File: config.mk
export PLATFORM = asap7
export DESIGN_NAME = stage_f_flat
export DESIGN_NICKNAME = d
export VERILOG_FILES = /design/src/rtl/stage_f_if.sv /design/src/rtl/stage_f.sv /design/src/flat_wrapper.sv
export SDC_FILE = /design/constraint.sdc
export NUM_CORES = 1
export LEC_CHECK = 0
export ABC_AREA = 1
export BUFFER_PORTS_ARGS = -buffer_cell BUFx3_ASAP7_75t_R
export CAP_MARGIN = 10
export CORE_ASPECT_RATIO = 0.75
export CORE_MARGIN = 2
export CORE_UTILIZATION = 30
export CORNER = BC
export CTS_CLUSTER_SIZE = 40
export DETAILED_ROUTE_END_ITERATION = 12
export GPL_TIMING_DRIVEN = 1
export HOLD_SLACK_MARGIN = 3.0
export PLACE_DENSITY = 0.57
export SLEW_MARGIN = 20
export SYNTH_ARGS = -nofsm -noshare
export SYNTH_HDL_FRONTEND = slang
export SYNTH_SLANG_ARGS = --single-unit
File: constraint.sdc
# times in ps, capacitances in fF
create_clock -name clk -period 540 [get_ports clk]
set_input_delay 108 -clock clk [delete_from_list [all_inputs] [get_ports clk]]
set_output_delay 108 -clock clk [all_outputs]
set_load 2 [all_outputs]
File: src/rtl/stage_f_if.sv
// stage_f_if: fetch-stage control/redirect inputs and fetch outputs.
// The master side (decode/exception logic) drives the control signals;
// the slave side (stage_f) drives the fetch PC and its status.
interface stage_f_if;
    logic        stall;
    logic        req;
    logic        flush;
    logic [31:0] jumpto;
    logic        d_is_jump;
    logic        br_taken;
    logic [31:0] br_target;
    logic [31:0] pc_out;
    logic [4:0]  exc_out;
    logic        slot_out;
    logic [31:0] fetch_cnt;

    modport master (
        output stall, req, flush, jumpto, d_is_jump, br_taken, br_target,
        input  pc_out, exc_out, slot_out, fetch_cnt
    );

    modport slave (
        input  stall, req, flush, jumpto, d_is_jump, br_taken, br_target,
        output pc_out, exc_out, slot_out, fetch_cnt
    );
endinterface

File: src/rtl/stage_f.sv
// stage_f: MIPS fetch stage. Owns the program counter, picks the next PC
// from exception entry, ERET, branch/jump or sequential sources, flags
// fetch address errors (AdEL) and marks delay-slot fetches. Also counts
// every PC load for performance monitoring.
module stage_f #(
    parameter logic [31:0] RESET_PC   = 32'h0000_3000,
    parameter logic [31:0] HANDLER_PC = 32'h0000_4180,
    parameter logic [31:0] TEXT_LO    = 32'h0000_3000,
    parameter logic [31:0] TEXT_HI    = 32'h0000_6FFC
) (
    input  logic       clk,
    input  logic       rst,
    stage_f_if.slave   bus
);

    localparam logic [4:0] EXC_NONE = 5'd0;
    localparam logic [4:0] EXC_ADEL = 5'd4;

    logic [31:0] pc_r;
    logic [31:0] fetch_cnt_r;
    logic [31:0] pc_next_s;
    logic        pc_load_s;
    logic [4:0]  exc_s;

    // A fetch address is illegal when misaligned or outside the text segment.
    function automatic logic fetch_addr_bad(input logic [31:0] addr);
        return (addr[1:0] != 2'b00) || (addr < TEXT_LO) || (addr > TEXT_HI);
    endfunction

    // Next-PC selection: exception entry beats stall, stall beats ERET,
    // ERET beats a taken branch, otherwise fetch sequentially (32-bit wrap).
    always_comb begin
        pc_next_s = pc_r + 32'd4;
        pc_load_s = 1'b1;
        if (bus.req) begin
            pc_next_s = HANDLER_PC;
        end else if (bus.stall) begin
            pc_next_s = pc_r;
            pc_load_s = 1'b0;
        end else if (bus.flush) begin
            pc_next_s = bus.jumpto;
        end else if (bus.d_is_jump && bus.br_taken) begin
            pc_next_s = bus.br_target;
        end else begin
            pc_next_s = pc_r + 32'd4;
        end
    end

    // PC and fetch counter; reset takes effect immediately, not at an edge.
    always_ff @(posedge clk or posedge rst) begin
        if (rst) begin
            pc_r        <= RESET_PC;
            fetch_cnt_r <= 32'd0;
        end else begin
            pc_r <= pc_next_s;
            if (pc_load_s) begin
                fetch_cnt_r <= fetch_cnt_r + 32'd1;
            end else begin
                fetch_cnt_r <= fetch_cnt_r;
            end
        end
    end

    // AdEL is reported on the fetch itself; downstream squashes the instruction.
    always_comb begin
        exc_s = EXC_NONE;
        if (fetch_addr_bad(pc_r)) begin
            exc_s = EXC_ADEL;
        end else begin
            exc_s = EXC_NONE;
        end
    end

    assign bus.pc_out    = pc_r;
    assign bus.exc_out   = exc_s;
    assign bus.slot_out  = bus.d_is_jump & ~bus.flush;
    assign bus.fetch_cnt = fetch_cnt_r;

endmodule

File: src/flat_wrapper.sv
// flat-port wrapper written by rule: the top's interface ports become plain ports
module stage_f_flat 
#(
    parameter logic [31:0] RESET_PC   = 32'h0000_3000,
    parameter logic [31:0] HANDLER_PC = 32'h0000_4180,
    parameter logic [31:0] TEXT_LO    = 32'h0000_3000,
    parameter logic [31:0] TEXT_HI    = 32'h0000_6FFC
)
  (clk, rst, bus_stall, bus_req, bus_flush, bus_jumpto, bus_d_is_jump, bus_br_taken, bus_br_target, bus_pc_out, bus_exc_out, bus_slot_out, bus_fetch_cnt);
  stage_f_if bus_i ();
  input  logic clk;
  input  logic rst;
  input wire logic [$bits(bus_i.stall)-1:0] bus_stall;
  input wire logic [$bits(bus_i.req)-1:0] bus_req;
  input wire logic [$bits(bus_i.flush)-1:0] bus_flush;
  input wire logic [$bits(bus_i.jumpto)-1:0] bus_jumpto;
  input wire logic [$bits(bus_i.d_is_jump)-1:0] bus_d_is_jump;
  input wire logic [$bits(bus_i.br_taken)-1:0] bus_br_taken;
  input wire logic [$bits(bus_i.br_target)-1:0] bus_br_target;
  output wire logic [$bits(bus_i.pc_out)-1:0] bus_pc_out;
  output wire logic [$bits(bus_i.exc_out)-1:0] bus_exc_out;
  output wire logic [$bits(bus_i.slot_out)-1:0] bus_slot_out;
  output wire logic [$bits(bus_i.fetch_cnt)-1:0] bus_fetch_cnt;
  assign bus_i.stall = bus_stall;
  assign bus_i.req = bus_req;
  assign bus_i.flush = bus_flush;
  assign bus_i.jumpto = bus_jumpto;
  assign bus_i.d_is_jump = bus_d_is_jump;
  assign bus_i.br_taken = bus_br_taken;
  assign bus_i.br_target = bus_br_target;
  assign bus_pc_out = bus_i.pc_out;
  assign bus_exc_out = bus_i.exc_out;
  assign bus_slot_out = bus_i.slot_out;
  assign bus_fetch_cnt = bus_i.fetch_cnt;
  stage_f #(.RESET_PC(RESET_PC), .HANDLER_PC(HANDLER_PC), .TEXT_LO(TEXT_LO), .TEXT_HI(TEXT_HI)) u_core (.clk(clk), .rst(rst), .bus(bus_i));
endmodule
==> metrics.txt <==
result of the run=completed; leading post-synthesis cells by instance count=NOR2x1_ASAP7_75t_R, INVx1_ASAP7_75t_R, DFFASRHQNx1_ASAP7_75t_R; core area=between 200 and 250 µm²; global-route usage over all layers=6.257%; number of ports placed on the die boundary=around 140; fraction of synthesis flops using an asynchronous set or reset pin=between 90% and 100%; mean post-synth cell area=~0.13 µm²; Synth Flop Type=DFFASRHQNx1_ASAP7_75t_R; CP max FO=4; gp weighted congestion=around 0.57; Tightest Hold Check Type=register to register; final critical delay including setup and external delays=306.4 ps; share of final-layout standard cells stronger than drive strength 1=about a third; wire length of the first global-routing pass=approximately 2900 µm; first drt pass iteration count=4; CP Class=register to primary output; number of DRC violations after detailed routing=0; cell area after synthesis=around 70 µm²; first-iteration detailed-routing DRC count=97; distinct cell type count of the synthesized netlist=30; CTS hold repair buffers=0; M2 Wirelength=around 850 µm; count of antenna-violating nets left after detailed routing=0; starting utilization of the core area=slightly above 30%; clock-pin slew on the worst setup and hold paths=between 15 and 20 ps; vias=about 5600; cell at the root of the clock tree=BUFx4_ASAP7_75t_R; combinational family with the most area after synthesis=simple AND/OR/NAND/NOR gates; highest clock rate=about 3300 MHz; clock tree from TritonCTS=built; areal power density over the cells=approximately 5700 nW/µm²; share of synthesized cell area in full adder, half adder and majority cells=0%; placed wire-length estimate=between 1500 and 2000 µm; total setup violations reported at the end of the flow=0; H-tree levels=3; xor/xnor share of the synthesized area=6.624%; compound-gate portion of the synthesized area=24.54%; share of Yosys cell area claimed by the top area cell type=between 30% and 40%; Final nets=about 820; worst clock skew=around 3.8 ps; die area=approximately 370 µm²; crit path DAT=between 150 and 200 ps; largest net degree at the start of global routing=between 60 and 70; M4 Wirelength=218 µm; register bit total from synthesis=64; detailed-route wire length=1959 µm; number of CTS-inserted buffers=9; Congestion Overflow GR=0; sequential area share after synthesis=roughly a third; total count of max-transition violations in the final report=0; most heavily used metal layer in global routing=M2; leakage=around 0.046 µW; fraction of the mapped netlist area in simple logic gates=25.89%; CP Data Required Time=about 430 ps; number of gates given a new drive strength after cts=0; most frequent cell after synthesis=NOR2x1_ASAP7_75t_R; count of max-cap constraint violations=0; M2 capacity usage during global routing=about 15%; Gate Count Post-Synth=approximately 560; M3 Track Usage GR=under 10%; Std-Cell Rows=48; antenna cells=0; Synth area leader=DFFASRHQNx1_ASAP7_75t_R; top cells by area in the synthesized netlist=DFFASRHQNx1_ASAP7_75t_R, NOR2x1_ASAP7_75t_R, NAND2x1_ASAP7_75t_R; setup fix buffers added after clock tree synthesis=0; Die Height=17.25 µm; Area Growth Syn to Fin=26.04%; maximum ir drop on the vdd rail=around 0.0015 V; final critical-path share of the clock period=56.73%; flop2flop setup slack=approximately 320 ps; total number of yosys warnings=1; slew of the pin with the lowest slew margin=about 130 ps; mean number of vias per cell=6.554; setup repair after global routing missed its margin=no; Post-Route Hold Slack=between 40 and 50 ps; M4 layer usage reported by global route=roughly 3.4%; total M3 wirelength after detailed routing=between 700 and 800 µm; Final TNS setup=0 ps; via count of the first global-routing pass=~5000; endpoint type of the worst setup path=primary output; total count of hold-check failures in the final report=0; total clock sinks=64; clock buffer depth=2; mean routed wirelength per cell=about 2.3 µm; quantity of I/O buffers inserted on ports=136; total of fill cells in the finished design=between 1000 and 1500; Die X-Extent=approximately 22 µm; startpoint type of the worst setup path=register; Worst-Skew Late Latency=between 40 and 50 ps; Max-slew headroom=about three fifths
[per-layer routing]
metal / vias up / part of all wire (%)
M7: - / 0
M6: 0 / 0
M5: 0 / 6.1
M4: 87 / 11
M3: 352 / 39
M2: 3027 / 43
M1: 2092 / -
[path summary, 6_finish.rpt]
kind | startpoint | endpoint | cells past startpoint
worst max-delay path | u_core.bus.pc_out[12]$_DFFE_PP1P_ | bus_exc_out[2] | 5
worst min-delay path | u_core.bus.pc_out[5]$_DFFE_PP0P_ | u_core.bus.pc_out[5]$_DFFE_PP0P_ | 1
worst max register to register | u_core.bus.pc_out[2]$_DFFE_PP0P_ | u_core.bus.pc_out[31]$_DFFE_PP0P_ | 8
worst min register to register | u_core.bus.pc_out[5]$_DFFE_PP0P_ | u_core.bus.pc_out[5]$_DFFE_PP0P_ | 1
max in group asynchronous | rst | u_core.bus.pc_out[13]$_DFFE_PP1P_ | 4
min in group asynchronous | rst | u_core.bus.fetch_cnt[3]$_DFFE_PP0P_ | 2
[report_power, final]
part,internal [µW],total (µW),switching [µW]
registers,153,176,23.2
logic,93.1,185,92.4
clock network,66.6,141,74.7
total,313,503,190
[layout make-up]
cell class              count  area, µm²  share of cell area, %
clock buffers              11      1.327                  1.499
repair buffers            142      12.89                  14.56
tie cells                  68      2.974                  3.361
flip-flops and latches     64      24.26                  27.41
well taps                  96      2.799                  3.163
clock inverters             5     0.4520                 0.5107
inverters                  82      3.732                  4.217
multi-input cells         380      40.07                  45.27
[worst max-delay path, cell delays in order, from the launching register on]
cell and delay, ps:
DFFASRHQNx1_ASAP7_75t_R 55, INVx1_ASAP7_75t_R 23, AO21x1_ASAP7_75t_R 16, AND5x1_ASAP7_75t_R 30
NAND2x1_ASAP7_75t_R 9, BUFx3_ASAP7_75t_R 15
[cell families after synthesis]
family,count (synthesis)
AO/OA/AOI/OAI,158
flip-flops,64
other,2
XOR/XNOR,29
buffers and inverters,109
AND/OR/NAND/NOR,193
[metrics by stage]
step                      utilization (%)  instances  area (µm²)  total power [µW]  setup slack [ps]
after floorplan                         -        621       73.10             305.3             261.8
after global placement              37.73        830       86.08             366.0             200.2
after detailed placement            37.73        830       86.08             366.2             197.2
after CTS                           38.51        846       87.86             507.7             233.0
after global routing                38.79        848       88.50             523.5             226.1
final                               38.79        848       88.50             503.1             233.6
[sequential cells by signal, summed over array words and instances (netlist names)]
signal / count
u_core.bus.pc_out: 32
u_core.bus.fetch_cnt: 32
[placed cells by master (no fill, tap or decap), types with 3 or more instances in the layout]
cell / count
AO21x1_ASAP7_75t_R: 45
OAI22x1_ASAP7_75t_R: 6
OAI21x1_ASAP7_75t_R: 37
NAND2x2_ASAP7_75t_R: 4
XOR2x2_ASAP7_75t_R: 29
AOI22x1_ASAP7_75t_R: 3
AND2x2_ASAP7_75t_R: 16
AO32x1_ASAP7_75t_R: 3
TIELOx1_ASAP7_75t_R: 4
AND3x1_ASAP7_75t_R: 9
NAND3x1_ASAP7_75t_R: 7
BUFx3_ASAP7_75t_R: 140
NAND2x1_ASAP7_75t_R: 62
NOR2x2_ASAP7_75t_R: 4
AO22x1_ASAP7_75t_R: 4
DFFASRHQNx1_ASAP7_75t_R: 64
INVx1_ASAP7_75t_R: 72
TIEHIx1_ASAP7_75t_R: 64
AND4x1_ASAP7_75t_R: 7
OR4x1_ASAP7_75t_R: 3
OA21x2_ASAP7_75t_R: 14
AOI21x1_ASAP7_75t_R: 45
NOR2x1_ASAP7_75t_R: 78
BUFx4_ASAP7_75t_R: 9
INVx2_ASAP7_75t_R: 10
Note: power is estimated with default switching activity, not from simulation.
